$ cat config.mk
export PLATFORM = ihp-sg13g2
export DESIGN_NAME = tlp_request_generator
export DESIGN_NICKNAME = d
export VERILOG_FILES = /design/src/rtl/tlp_pkg.sv /design/src/rtl/tlp_hdr_builder.sv /design/src/rtl/tlp_request_generator.sv
export SDC_FILE = /design/constraint.sdc
export NUM_CORES = 1
export LEC_CHECK = 0
export BUFFER_PORTS_ARGS = -buffer_cell sg13g2_buf_2
export CAP_MARGIN = 0
export CORE_ASPECT_RATIO = 1.1
export CORE_UTILIZATION = 38
export DETAILED_ROUTE_END_ITERATION = 7
export GPL_TIMING_DRIVEN = 0
export PLACE_DENSITY = 0.58
export SLEW_MARGIN = 5
export SYNTH_ARGS = -nofsm -noshare
export SYNTH_HDL_FRONTEND = slang
export SYNTH_SLANG_ARGS = --single-unit
$ cat constraint.sdc
create_clock -name clk -period 1.9 [get_ports clk]
set_clock_uncertainty 0.1 [all_clocks]
set_input_delay 0.285 -clock clk [delete_from_list [all_inputs] [get_ports clk]]
set_output_delay 0.285 -clock clk [all_outputs]
set_load 0.005 [all_outputs]
$ cat src/rtl/tlp_pkg.sv
// Shared TLP encodings, stream bit positions and requester FSM states.
// Also used by the HardwareSubunit completer side.
package tlp_pkg;

  localparam logic [2:0] FMT_RD     = 3'b000;
  localparam logic [2:0] FMT_WR     = 3'b010;
  localparam int         FMT_WR_BIT = 6;

  localparam logic [4:0] TYPE_MEM  = 5'b00000;
  localparam logic [4:0] TYPE_IO   = 5'b00010;
  localparam logic [4:0] TYPE_CFG0 = 5'b00100;
  localparam logic [4:0] TYPE_CFG1 = 5'b00101;

  localparam logic [3:0] CPL_SC = 4'b1000;

  localparam int DW_EOP = 34;
  localparam int DW_SOP = 33;
  localparam int DW_VLD = 32;

  typedef enum logic [1:0] {
    ST_IDLE     = 2'd0,
    ST_HDR      = 2'd1,
    ST_PAYLOAD  = 2'd2,
    ST_WAIT_CPL = 2'd3
  } state_e;

  function automatic logic req_ok(input logic [7:0] tfmt, input logic addr_hi_nz,
                                  input logic [9:0] len);
    logic type_ok;
    type_ok = (tfmt[4:0] == TYPE_MEM) || (tfmt[4:0] == TYPE_IO) ||
              (tfmt[4:0] == TYPE_CFG0) || (tfmt[4:0] == TYPE_CFG1);
    if (!type_ok)
      return 1'b0;
    if (tfmt[4:0] == TYPE_MEM)
      return (len != 10'd0);
    return !addr_hi_nz;
  endfunction

endpackage

$ cat src/rtl/tlp_hdr_builder.sv
// Combinational header DW builder: DW0..DW3 from request fields and tag.
module tlp_hdr_builder
  import tlp_pkg::*;
#(
  parameter logic [15:0] REQ_ID = 16'h0100
) (
  input  logic [7:0]  tfmt,
  input  logic [63:0] addr,
  input  logic [9:0]  len,
  input  logic [7:0]  tag,
  output logic [31:0] dw0,
  output logic [31:0] dw1,
  output logic [31:0] dw2,
  output logic [31:0] dw3,
  output logic        is_4dw
);

  logic       is_mem;
  logic [2:0] fmt;
  logic [9:0] len_f;
  logic       unused_fmt5;

  // bit5 of the caller's fmt is ignored; header size is decided here
  assign unused_fmt5 = tfmt[5];

  assign is_mem = (tfmt[4:0] == TYPE_MEM);
  assign is_4dw = is_mem && (addr[63:32] != 32'd0);
  assign fmt    = {tfmt[7:6], is_4dw};
  assign len_f  = is_mem ? len : 10'd0;

  assign dw0 = {fmt, tfmt[4:0], 14'd0, len_f};
  assign dw1 = {REQ_ID, tag, 8'hFF};
  assign dw2 = is_4dw ? addr[63:32] : addr[31:0];
  assign dw3 = addr[31:0];

endmodule

$ cat src/rtl/tlp_request_generator.sv
// Requester side of the TLP link: serialises one request onto the 35-bit
// stream, then collects completion words from the completer.
//   state       | meaning
//   ST_IDLE     | ready for a request, stream idle
//   ST_HDR      | sending header DW1..last
//   ST_PAYLOAD  | sending mem-write payload DWs as wr_valid allows
//   ST_WAIT_CPL | cpl_ready up, waiting for completion words / timeout
module tlp_request_generator
  import tlp_pkg::*;
#(
  parameter logic [15:0] REQ_ID  = 16'h0100,
  parameter int unsigned TIMEOUT = 255
) (
  input  logic        clk,
  input  logic        reset,
  input  logic        req_valid,
  output logic        req_ready,
  input  logic [7:0]  req_tfmt,
  input  logic [63:0] req_addr,
  input  logic [9:0]  req_len,
  input  logic [31:0] wr_data,
  input  logic        wr_valid,
  output logic        wr_ready,
  output logic [34:0] tlp_out,
  input  logic [31:0] cpl_data,
  input  logic [3:0]  cpl_status,
  output logic        cpl_ready,
  output logic [31:0] rd_data,
  output logic        rd_valid,
  output logic        done,
  output logic        error
);

  localparam logic [15:0] TMO_LOAD = 16'(TIMEOUT);

  state_e      state_q, state_d;
  logic [7:0]  tag_q, tag_d;
  logic [1:0]  dw_idx_q, dw_idx_d;
  logic [9:0]  pay_cnt_q, pay_cnt_d;
  logic [15:0] tmo_q, tmo_d;
  logic [7:0]  tfmt_q, tfmt_d;
  logic [63:0] addr_q, addr_d;
  logic [9:0]  len_q, len_d;
  logic [7:0]  rtag_q, rtag_d;
  logic [34:0] tlp_out_q, tlp_out_d;
  logic [31:0] rd_data_q, rd_data_d;
  logic        rd_valid_q, rd_valid_d;
  logic        done_q, done_d;
  logic        error_q, error_d;
  logic        req_ready_q, req_ready_d;
  logic        cpl_ready_q, cpl_ready_d;

  logic        in_idle, is_mem, has_pay, is_mrd, last_hdr, cpl_word, capture;
  logic [7:0]  hb_tfmt, hb_tag;
  logic [63:0] hb_addr;
  logic [9:0]  hb_len;
  logic [31:0] hb_dw0, hb_dw1, hb_dw2, hb_dw3, hdr_dw;
  logic        hb_is_4dw;

  // In IDLE the builder sees the live request so DW0 goes out the cycle after accept
  assign in_idle = (state_q == ST_IDLE);
  assign hb_tfmt = in_idle ? req_tfmt : tfmt_q;
  assign hb_addr = in_idle ? req_addr : addr_q;
  assign hb_len  = in_idle ? req_len  : len_q;
  assign hb_tag  = in_idle ? tag_q    : rtag_q;

  tlp_hdr_builder #(.REQ_ID(REQ_ID)) u_hdr (
    .tfmt   (hb_tfmt),
    .addr   (hb_addr),
    .len    (hb_len),
    .tag    (hb_tag),
    .dw0    (hb_dw0),
    .dw1    (hb_dw1),
    .dw2    (hb_dw2),
    .dw3    (hb_dw3),
    .is_4dw (hb_is_4dw)
  );

  assign is_mem   = (tfmt_q[4:0] == TYPE_MEM);
  assign has_pay  = is_mem && tfmt_q[FMT_WR_BIT];
  assign is_mrd   = is_mem && !tfmt_q[FMT_WR_BIT];
  assign last_hdr = (dw_idx_q == (hb_is_4dw ? 2'd3 : 2'd2));
  assign cpl_word = cpl_ready_q && (cpl_status == CPL_SC);
  assign capture  = (state_q == ST_WAIT_CPL) && is_mrd && cpl_word && (cpl_data != 32'd0);

  always_comb begin
    case (dw_idx_q)
      2'd0:    hdr_dw = hb_dw0;
      2'd1:    hdr_dw = hb_dw1;
      2'd2:    hdr_dw = hb_dw2;
      default: hdr_dw = hb_dw3;
    endcase
  end

  always_comb begin
    state_d    = state_q;
    tag_d      = tag_q;
    dw_idx_d   = dw_idx_q;
    pay_cnt_d  = pay_cnt_q;
    tmo_d      = tmo_q;
    tfmt_d     = tfmt_q;
    addr_d     = addr_q;
    len_d      = len_q;
    rtag_d     = rtag_q;
    tlp_out_d  = {3'b000, tlp_out_q[31:0]};
    rd_data_d  = rd_data_q;
    rd_valid_d = 1'b0;
    done_d     = 1'b0;
    error_d    = 1'b0;
    wr_ready   = 1'b0;
    case (state_q)
      ST_IDLE: begin
        if (req_valid && req_ready_q) begin
          tag_d = tag_q + 8'd1;
          if (!req_ok(req_tfmt, req_addr[63:32] != 32'd0, req_len)) begin
            error_d = 1'b1;
          end else begin
            tfmt_d    = req_tfmt;
            addr_d    = req_addr;
            len_d     = req_len;
            rtag_d    = tag_q;
            pay_cnt_d = req_len;
            dw_idx_d  = 2'd1;
            tlp_out_d = {1'b0, 1'b1, 1'b1, hb_dw0};
            state_d   = ST_HDR;
          end
        end
      end
      ST_HDR: begin
        tlp_out_d = {last_hdr && !has_pay, 1'b0, 1'b1, hdr_dw};
        dw_idx_d  = dw_idx_q + 2'd1;
        if (last_hdr) begin
          dw_idx_d = 2'd0;
          if (has_pay) begin
            state_d = ST_PAYLOAD;
          end else begin
            state_d = ST_WAIT_CPL;
            tmo_d   = TMO_LOAD;
          end
        end
      end
      ST_PAYLOAD: begin
        wr_ready = wr_valid;
        if (wr_valid) begin
          tlp_out_d = {pay_cnt_q == 10'd1, 1'b0, 1'b1, wr_data};
          pay_cnt_d = pay_cnt_q - 10'd1;
          if (pay_cnt_q == 10'd1) begin
            state_d = ST_WAIT_CPL;
            tmo_d   = TMO_LOAD;
          end
        end
      end
      default: begin
        tmo_d = tmo_q - 16'd1;
        if (capture) begin
          rd_data_d  = cpl_data;
          rd_valid_d = 1'b1;
          tmo_d      = TMO_LOAD;
          pay_cnt_d  = pay_cnt_q - 10'd1;
          if (pay_cnt_q == 10'd1) begin
            done_d  = 1'b1;
            state_d = ST_IDLE;
          end
        end else if (!is_mrd && cpl_word) begin
          done_d  = 1'b1;
          state_d = ST_IDLE;
        end else if (tmo_q == 16'd1) begin
          error_d = 1'b1;
          state_d = ST_IDLE;
        end
      end
    endcase
    req_ready_d = (state_d == ST_IDLE);
    // one-cycle drop after a capture lets the completer clear its data word
    cpl_ready_d = (state_d == ST_WAIT_CPL) && !capture;
  end

  always_ff @(posedge clk) begin
    if (reset) begin
      state_q     <= ST_IDLE;
      tag_q       <= 8'd0;
      dw_idx_q    <= 2'd0;
      pay_cnt_q   <= 10'd0;
      tmo_q       <= 16'd0;
      tfmt_q      <= 8'd0;
      addr_q      <= 64'd0;
      len_q       <= 10'd0;
      rtag_q      <= 8'd0;
      tlp_out_q   <= 35'd0;
      rd_data_q   <= 32'd0;
      rd_valid_q  <= 1'b0;
      done_q      <= 1'b0;
      error_q     <= 1'b0;
      req_ready_q <= 1'b0;
      cpl_ready_q <= 1'b0;
    end else begin
      state_q     <= state_d;
      tag_q       <= tag_d;
      dw_idx_q    <= dw_idx_d;
      pay_cnt_q   <= pay_cnt_d;
      tmo_q       <= tmo_d;
      tfmt_q      <= tfmt_d;
      addr_q      <= addr_d;
      len_q       <= len_d;
      rtag_q      <= rtag_d;
      tlp_out_q   <= tlp_out_d;
      rd_data_q   <= rd_data_d;
      rd_valid_q  <= rd_valid_d;
      done_q      <= done_d;
      error_q     <= error_d;
      req_ready_q <= req_ready_d;
      cpl_ready_q <= cpl_ready_d;
    end
  end

  assign req_ready = req_ready_q;
  assign cpl_ready = cpl_ready_q;
  assign tlp_out   = tlp_out_q;
  assign rd_data   = rd_data_q;
  assign rd_valid  = rd_valid_q;
  assign done      = done_q;
  assign error     = error_q;

endmodule

# Yosys cells after proc, flatten, opt, wreduce, memory -nomap -nowiden
# Cells that the tools add are included.
# W data, S select, Z words.
op_classes:
  n_eq_ne: 19
  muxes: 61
  bitwise_logic: 3
  reduce_logical: 42
  add_sub_neg: 4
op_table:
  columns: ["operator", "count"]
  rows:
  - ["$pmux W35 S3", 1]
  - ["$pmux W32 S3", 1]
  - ["$reduce_bool A32 Y1", 3]
  - ["$mux W16", 5]
  - ["$mux W34", 2]
  - ["$mux W64", 1]
  - ["$mux W10", 6]
  - ["$pmux W16 S3", 1]
  - ["$mux W35", 1]
  - ["$mux W32", 1]
  - ["$pmux W10 S3", 1]
  - ["$mux W1", 25]
  - ["$mux W2", 12]
  - ["$eq A16 B1 Y1 const B", 1]
  - ["$sub A16 B1 Y16 const B", 1]
  - ["$logic_not A5 Y1", 3]
  - ["$logic_and A1 B1 Y1", 11]
  - ["$eq A10 B1 Y1 const B", 1]
  - ["$eq A5 B3 Y1 const B", 2]
  - ["$reduce_and A5 Y1", 2]
  - ["$reduce_bool A10 Y1", 1]
  - ["$sub A10 B1 Y10 const B", 1]
  - ["$add A8 B1 Y8 const B", 1]
  - ["$eq A2 B2 Y1 const B", 4]
  - ["other kinds (23)", 41]
totals:
  in_bits: 154
  word_cells: 146
  out_inout_bits: 73
  ff_bits: 200

# Logic depth before layout (Yosys ltp)
# Gate-level depths: netlist of run 1.
logic_depth:
  depth_word: 19
  mapped_depth: 12
  depth_no_buf: 8

# Hierarchy
# A second synthesis of run 1 with hierarchy kept.
hier_totals:
  hier_cells: 1382
  area_unflattened_um2: 21726.2
modules_own_cells:
  columns: ["module", "seq_area_each_um2", "cells_per_inst", "instances", "area_per_inst_um2"]
  rows:
  - ["tlp_request_generator", 9797.8, 1233, 1, 20100.5]
  - ["tlp_hdr_builder", 0.0, 149, 1, 1625.7]

# Least setup slack after synthesis of run 1
# OpenSTA, ideal clock, no wires.
synth_path:
  path_type: "input to register"
  from: "in req_addr[63]"
  to: "reg tmo_q[8]"
  required_ns: 1.662
  n_path_buf: 4
  cell_stages: 10
  path_slack_ns: 0.265
  t_arrival_ns: 1.397
  setup_time_ns: 0.138
  path_cell_list: "nor4_2 > and4_1 > buf_2 > a21o_2 > buf_8 > nand3_1 > a21o_2 > buf_8 > buf_8 > a221oi_1"
synth_between:
  elab_chain_len: 7
synth_lines:
  columns: ["element", "line", "source"]
  rows:
  - ["start: declaration", "tlp_request_generator.sv:19", "input logic [63:0] req_addr,"]
  - ["$mux W64", "tlp_request_generator.sv:63", "assign hb_addr = in_idle ? req_addr : addr_q;"]
  - ["$reduce_bool A32 Y1", "tlp_hdr_builder.sv:27", "assign is_4dw = is_mem && (addr[63:32] != 32'd0);"]
  - ["$logic_and A1 B1 Y1", "tlp_hdr_builder.sv:27", null]
  - ["$mux W1", "tlp_request_generator.sv:82", "assign last_hdr = (dw_idx_q == (hb_is_4dw ? 2'd3 : 2'd2));"]
  - ["$eq A2 B2 Y1", "tlp_request_generator.sv:82", null]
  - ["$ne A2 B2 Y1 (no source line)", null, null]
  - ["$reduce_and A5 Y1 (no source line)", null, null]
  - ["end signal: assignment", "tlp_request_generator.sv:201", "tmo_q <= tmo_d;"]
  - ["end: declaration", "tlp_request_generator.sv:40", "logic [15:0] tmo_q, tmo_d;"]
# No other way between the ends.
# A chain may end at the register's enable or synchronous reset.

# Worst setup path after layout of run 1
layout_path:
  from: "reg addr_q[43]"
  to: "reg tlp_out_q[34] (netlist: tlp_out[34])"
layout_between:
  elab_chain_len: 7
layout_lines:
  columns: ["element", "line", "source"]
  rows:
  - ["start: declaration", "tlp_request_generator.sv:42", "logic [63:0] addr_q, addr_d;"]
  - ["start signal: assignment", "tlp_request_generator.sv:203", "addr_q <= addr_d;"]
  - ["$mux W64", "tlp_request_generator.sv:63", null]
  - ["$reduce_bool A32 Y1", "tlp_hdr_builder.sv:27", null]
  - ["$logic_and A1 B1 Y1", "tlp_hdr_builder.sv:27", null]
  - ["$mux W1", "tlp_request_generator.sv:82", null]
  - ["$eq A2 B2 Y1", "tlp_request_generator.sv:82", null]
  - ["$logic_and A1 B1 Y1", "tlp_request_generator.sv:130", "tlp_out_d = {last_hdr && !has_pay, 1'b0, 1'b1, hdr_dw};"]
  - ["$pmux W35 S3", "tlp_request_generator.sv:111", "case (state_q)"]
  - ["end signal: assignment", "tlp_request_generator.sv:206", "tlp_out_q <= tlp_out_d;"]
  - ["end: declaration", "tlp_request_generator.sv:45", "logic [34:0] tlp_out_q, tlp_out_d;"]
# No other way between the ends.

==> results of run 1 <==
## path summary, 6_finish.rpt
check / from / to / cells past startpoint
min reg2reg: addr_q[21] / addr_q[21] / 2
max reg2reg: addr_q[43] / tlp_out[34] / 8
max: addr_q[43] / tlp_out[34] / 8
min: wr_data[18] / tlp_out[18] / 3
## final cells by class
class	count	area [µm²]	area share (%)
buffer	104	1149	4.122
clock buffer	49	1504	5.399
clock inverter	7	38.10	0.1368
inverter	45	252.2	0.9052
multi-input combinational	904	8745	31.39
sequential	199	9761	35.04
tie	199	1444	5.184
timing repair buffer	446	4966	17.82
## power breakdown
part | internal [W] | switching (W)
registers | 0.00578 | 0.0000383
clock network | 0.00251 | 0.00136
logic | 0.000496 | 0.000553
total | 0.00879 | 0.00195
## per-layer routing
layer   routed length (µm)  up-vias
Metal5                 146        -
Metal4                3175       14
Metal3               27150      408
Metal2               30730     5351
Metal1                   -     5720
## logic make-up (layout without fill, tap and decap cells)
group / Yosys count / in the layout / share of synthesized area [%]
simple gates: 542 / 542 / 23.44
compound gates: 327 / 327 / 17.01
flops: 199 / 199 / 49.50
buf+inv: 152 / 651 / 6.946
mux: 27 / 27 / 2.487
xor+xnor: 8 / 8 / 0.5896
other cells: 1 / 199 / 0.03685
## cell usage after synthesis (2+ instances only)
library cell / instances / share of area [%]
nand2_1: 305 / 11
dfrbpq_1: 199 / 49
a21oi_1: 179 / 8.2
nor2_1: 52 / 1.9
buf_1: 49 / 1.8
o21ai_1: 49 / 2.3
a221oi_1: 47 / 3.5
inv_1: 44 / 1.2
a22oi_1: 37 / 2.0
buf_2: 34 / 1.6
and2_1: 27 / 1.2
mux2_1: 27 / 2.5
nand2b_1: 27 / 1.2
nor4_1: 26 / 1.4
nand3_1: 21 / 0.97
nor3_1: 21 / 0.97
nor4_2: 13 / 1.4
buf_4: 12 / 0.88
buf_8: 12 / 1.4
nand4_1: 12 / 0.66
a21o_1: 11 / 0.71
and4_1: 9 / 0.66
and3_1: 7 / 0.45
nor2b_1: 7 / 0.32
xnor2_1: 6 / 0.44
or2_1: 4 / 0.18
nand2_2: 3 / 0.17
a21o_2: 2 / 0.15
a21oi_2: 2 / 0.15
or3_1: 2 / 0.13
xor2_1: 2 / 0.15
## through the flow
stage	std cells	power, W
after floorplan	1454	0.006306
after global placement	1677	0.006653
after detailed placement	1760	0.006704
after CTS	1940	0.01073
after global routing	1953	0.01105
final	1953	0.01074
## flip-flops by register name, indices dropped and copies added (netlist names), 2 cells and up
name and cells:
tmo_q 16, dw_idx_q 2, tag_q 8, rtag_q 8, len_q 10, state_q 2, tlp_out 35, tfmt_q 7
addr_q 64, rd_data 32, pay_cnt_q 10
## critical path, cell delays in order (launching register included)
cell and delay, ps:
dfrbpq_2 200, nor4_2 180, and4_2 270, a21oi_1 130, nor4_2 230, buf_2 140
buf_4 140, nand3_1 120, a221oi_1 210
## what timing repair did
action,CTS,global route
pin swaps,11,25
setup buffers,14,13
resized for setup,66,46
endpoints found under the hold margin,111,2
endpoints found under the setup margin,175,144
hold buffers,111,2
gates cloned,0,0
==> impl_metrics.py, run 1 <==
metrics = {
    "outcome": {
        "status": "finished, violations left",
        "violations": "max-fanout violations",
    },
    "yosys": {
        "yosysWarnings": 1,
        "syn_avg_cell_area_um2": 15.68,
        "ys.flop_type": "dfrbpq_1",
        "synth_cells": 1256,
        "netlist_area_mm2": 0.01970,
        "ys_seq_area_share_pct": 49.50,
        "ys_types": 39,
        "synth-seq-cells": 199,
    },
    "drt": {
        "route.detailed.drc": 0,
        "vias": 11493,
        "ant_nets": 0,
        "drt_iter0_drc": 752,
        "finalWirelength_um": 61200,
        "drt_first_pass_iters": 5,
        "via_per_inst": 5.885,
        "avgRoutedWirePerCell_um": 31.33,
    },
    "sta": {
        "finalHoldViolCount": 0,
        "drv_slew": 0,
        "finalSetupTns_ps": 0,
        "holdWs_ps": 30.57,
        "period_share_pct": 98.57,
        "finalCriticalPeriod_ps": 1873,
        "fanout_violations": 1,
        "worstMarginPinSlew_ps": 421.9,
        "slew_headroom_pct": 83.18,
        "fmax_mhz": 533.9,
        "finalSetupViolCount": 0,
        "grt_setup_unrepaired": "yes",
        "fin_ws_ps": 27.11,
    },
    "final_layout": {
        "antenna_cells": 0,
        "fillers": 2863,
        "final_common_cell": "nand2_1",
        "design_area_mm2": 0.02786,
        "final_cell_mix": "nand2_1, buf_2, tiehi, dfrbpq_1, a21oi_1",
        "area_delta_synth_final_pct": 41.44,
        "final_util_pct": 54.91,
        "drive_gt1_share_pct": 22.22,
        "fin_nets": 2102,
    },
    "floorplan": {
        "dieHeight_um": 273.8,
        "nWellTaps": 0,
        "die_x_um": 252.1,
        "initial_core_util_pct": 38.82,
        "core_area_mm2": 0.05073,
        "pin_count": 227,
        "row_count": 62,
        "die-area_mm2": 0.06901,
    },
    "min_path": {
        "hold_class": "in2reg",
    },
    "run": {
        "drv_cap": 0,
    },
    "power_and_ir_drop": {
        "ir_drop_uv": 9577,
        "p_leak_nw": 1603,
        "power_density_mw_per_mm2": 385.5,
    },
    "global_routing": {
        "grt_pass1_wl_um": 89310,
        "use_metal2_pct": 28.24,
        "grt.metal3_usage_pct": 18.29,
        "grt_overflow": 0,
        "antenna_found_initial": 0,
        "grt_max_degree": 17,
        "metal4_usage_pct": 0.5173,
        "top_usage_layer": "Metal2",
        "gr-usage-all-layers_pct": 11.52,
        "grt_pass1_vias": 11666,
    },
    "setup_path": {
        "worstPathRequired_ps": 2010,
        "reg2reg_slack_ps": 30,
        "critPathCaptureType": "flip-flop",
        "critical_path_class": "reg2reg",
        "start_kind": "flip-flop",
        "crit_fanout": 8,
        "crit_arrival_ps": 1980,
    },
    "clock_network": {
        "clock_latency_ps": 380,
        "cts_made_buffers": 49,
        "cts_sinks": 199,
        "tritoncts": "done",
        "clk_path_buf_depth": 3,
        "cts-root-buf": "buf_8",
        "htreeDepth": 5,
        "clk_pin_slew_ps": 30,
    },
    "placed_design": {
        "pre_cts_ws_ps": -1016,
        "placed_cell_area_mm2": 0.02376,
        "gp_congestion": 0.5605,
        "io_buffers": 223,
        "dp.final_hpwl_um": 47880,
    },
}
(Power assumes the default switching activity.)
==> run 2, diff against run 1 <==
SETUP_SLACK_MARGIN = 0.15   (was not set)
==> impl_metrics.py, run 2 (synthesized netlist as in run 1, its figures left out) <==
metrics = {
    "outcome": {
        "status": "finished, violations left",
        "violations": "max-fanout violations",
    },
    "sta": {
        "finalHoldViolCount": 0,
        "worstMarginPinSlew_ps": 382.4,
        "fanout_violations": 1,
        "period_share_pct": 99.74,
        "drv_slew": 0,
        "slew_headroom_pct": 84.75,
        "finalSetupViolCount": 0,
        "finalCriticalPeriod_ps": 1895,
        "fmax_mhz": 527.7,
        "grt_setup_unrepaired": "yes",
    },
    "clock_network": {
        "tritoncts": "done",
        "htreeDepth": 5,
        "cts-root-buf": "buf_8",
        "cts_made_buffers": 49,
        "clk_path_buf_depth": 3,
        "clk_pin_slew_ps": 30,
        "clock_latency_ps": 380,
        "cts_sinks": 199,
    },
    "drt": {
        "dr_wl_metal4_um": 3569,
        "finalWirelength_um": 63330,
        "drt_iter0_drc": 772,
        "via_per_inst": 5.824,
        "wl_metal2_um": 32080,
        "ant_nets": 0,
        "route.detailed.drc": 0,
        "vias": 11905,
        "avgRoutedWirePerCell_um": 30.98,
        "drt_first_pass_iters": 5,
        "metal3_wirelength_um": 27460,
    },
    "final_layout": {
        "largest-register": "addr_q",
        "final_common_cell": "nand2_1",
        "final_util_pct": 58.83,
        "area_delta_synth_final_pct": 51.52,
        "drive_gt1_share_pct": 25.64,
        "final_cells": 2044,
        "final_cell_mix": "nand2_1, buf_2, tiehi, dfrbpq_1, buf_1",
        "fillers": 2729,
        "largest_reg_flops": 64,
        "fin_nets": 2193,
        "antenna_cells": 0,
    },
    "power_and_ir_drop": {
        "power_density_mw_per_mm2": 366.1,
        "p_leak_nw": 1527,
        "power_w": 0.01093,
        "ir_drop_uv": 9499,
    },
    "placed_design": {
        "dpl.cell_count": 1760,
        "io_buffers": 223,
        "gp_congestion": 0.5605,
        "dp.final_hpwl_um": 47880,
    },
    "setup_path": {
        "critPathCaptureType": "flip-flop",
        "start_kind": "flip-flop",
        "critical_path_class": "reg2reg",
        "worstPathRequired_ps": 2060,
        "crit_arrival_ps": 2060,
        "crit_fanout": 3,
    },
    "floorplan": {
        "pin_count": 227,
        "die_x_um": 252.1,
        "row_count": 62,
        "die-area_mm2": 0.06901,
        "nWellTaps": 0,
        "dieHeight_um": 273.8,
        "initial_core_util_pct": 38.82,
        "core_area_mm2": 0.05073,
    },
    "global_routing": {
        "gr-usage-all-layers_pct": 11.66,
        "grt_pass1_vias": 11839,
        "grt_max_degree": 17,
        "grt_overflow": 0,
        "grt_pass1_wl_um": 90490,
        "antenna_found_initial": 0,
    },
    "run": {
        "drv_cap": 0,
    },
    "min_path": {
        "hold_class": "in2reg",
    },
}
==> run 2: changes by cell type in the layout (fill, tap and decap cells not counted), moves of 3 or more <==
cell,delta
nand2_2,+15
buf_4,-9
a21oi_1,-18
buf_16,+19
buf_1,+53
dfrbpq_1,-13
a21oi_2,+18
buf_8,+27
nor3_2,+3
nand2_1,-15
dfrbpq_2,+13
nor3_1,-3
==> run 2: final timing paths <==
check                                  start      endpoint  slack [ps]  cells after the start
worst max register to register  pay_cnt_q[8]  pay_cnt_q[9]           5                     18
worst max-delay path            pay_cnt_q[8]  pay_cnt_q[9]           5                     18
worst min register to register    addr_q[21]    addr_q[21]         190                      2
worst min-delay path             wr_data[23]   tlp_out[23]          30                      3
==> run 2: final cells by class <==
type	instances	area, µm²	area share (%)
clock buffer	49	1504	5.040
timing repair buffer	534	6398	21.44
tie	199	1444	4.839
buffer	107	1479	4.955
sequential	199	9785	32.79
inverter	45	252.2	0.8450
multi-input combinational	904	8945	29.97
clock inverter	7	38.10	0.1277
==> run 2: timing repair <==
item | in CTS | in global routing
pin swaps | 35 | 92
setup buffers | 51 | 64
setup endpoints to repair | 189 | 172
resized for setup | 127 | 158
endpoints found under the hold margin | 111 | 2
hold buffers | 111 | 2
==> run 2: worst max-delay path, stage by stage, from the launching register on <==
cell and delay [ps]:
dfrbpq_2 190, nor4_2 170, buf_1 110, buf_1 60, buf_1 60, buf_1 60, buf_1 70, buf_1 80
buf_1 80, buf_1 70, buf_1 70, buf_1 70, buf_1 70, buf_1 70, buf_1 70, nand3_1 120
o21ai_1 120, nand3_1 100, nand2_1 50
==> run 2: per-layer routing <==
| layer | GRT usage [%] | share of wire, % | vias up |
|---|---|---|---|
| Metal5 | 0.1238 | 0.35 | - |
| Metal4 | 0.8351 | 5.6 | 24 |
| Metal3 | 18.23 | 43 | 437 |
| Metal2 | 28.61 | 51 | 5537 |
| Metal1 | - | - | 5907 |
==> run 2: stage by stage <==
stage / hold slack [ps] / TNS, ps / instance area [µm²] / setup slack, ps
5_1_grt: 3.420 / -131.2 / 29850 / -79.25
4_1_cts: 0.07228 / 0 / 28150 / 84.66
6_report: 28.69 / 0 / 29850 / 5.020
2_1_floorplan: 165.1 / 0 / 21130 / 264.8
3_5_place_dp: 185.8 / -89170 / 23760 / -1016
3_3_place_gp: 181.6 / -20940 / 23160 / -208.6
==> run 2: power breakdown <==
group / total (W) / switching, W / internal, W
combinational: 0.00123 / 0.000605 / 0.000626
sequential: 0.00582 / 0.0000398 / 0.00578
clock: 0.00387 / 0.00136 / 0.00251
total: 0.0109 / 0.00200 / 0.00892
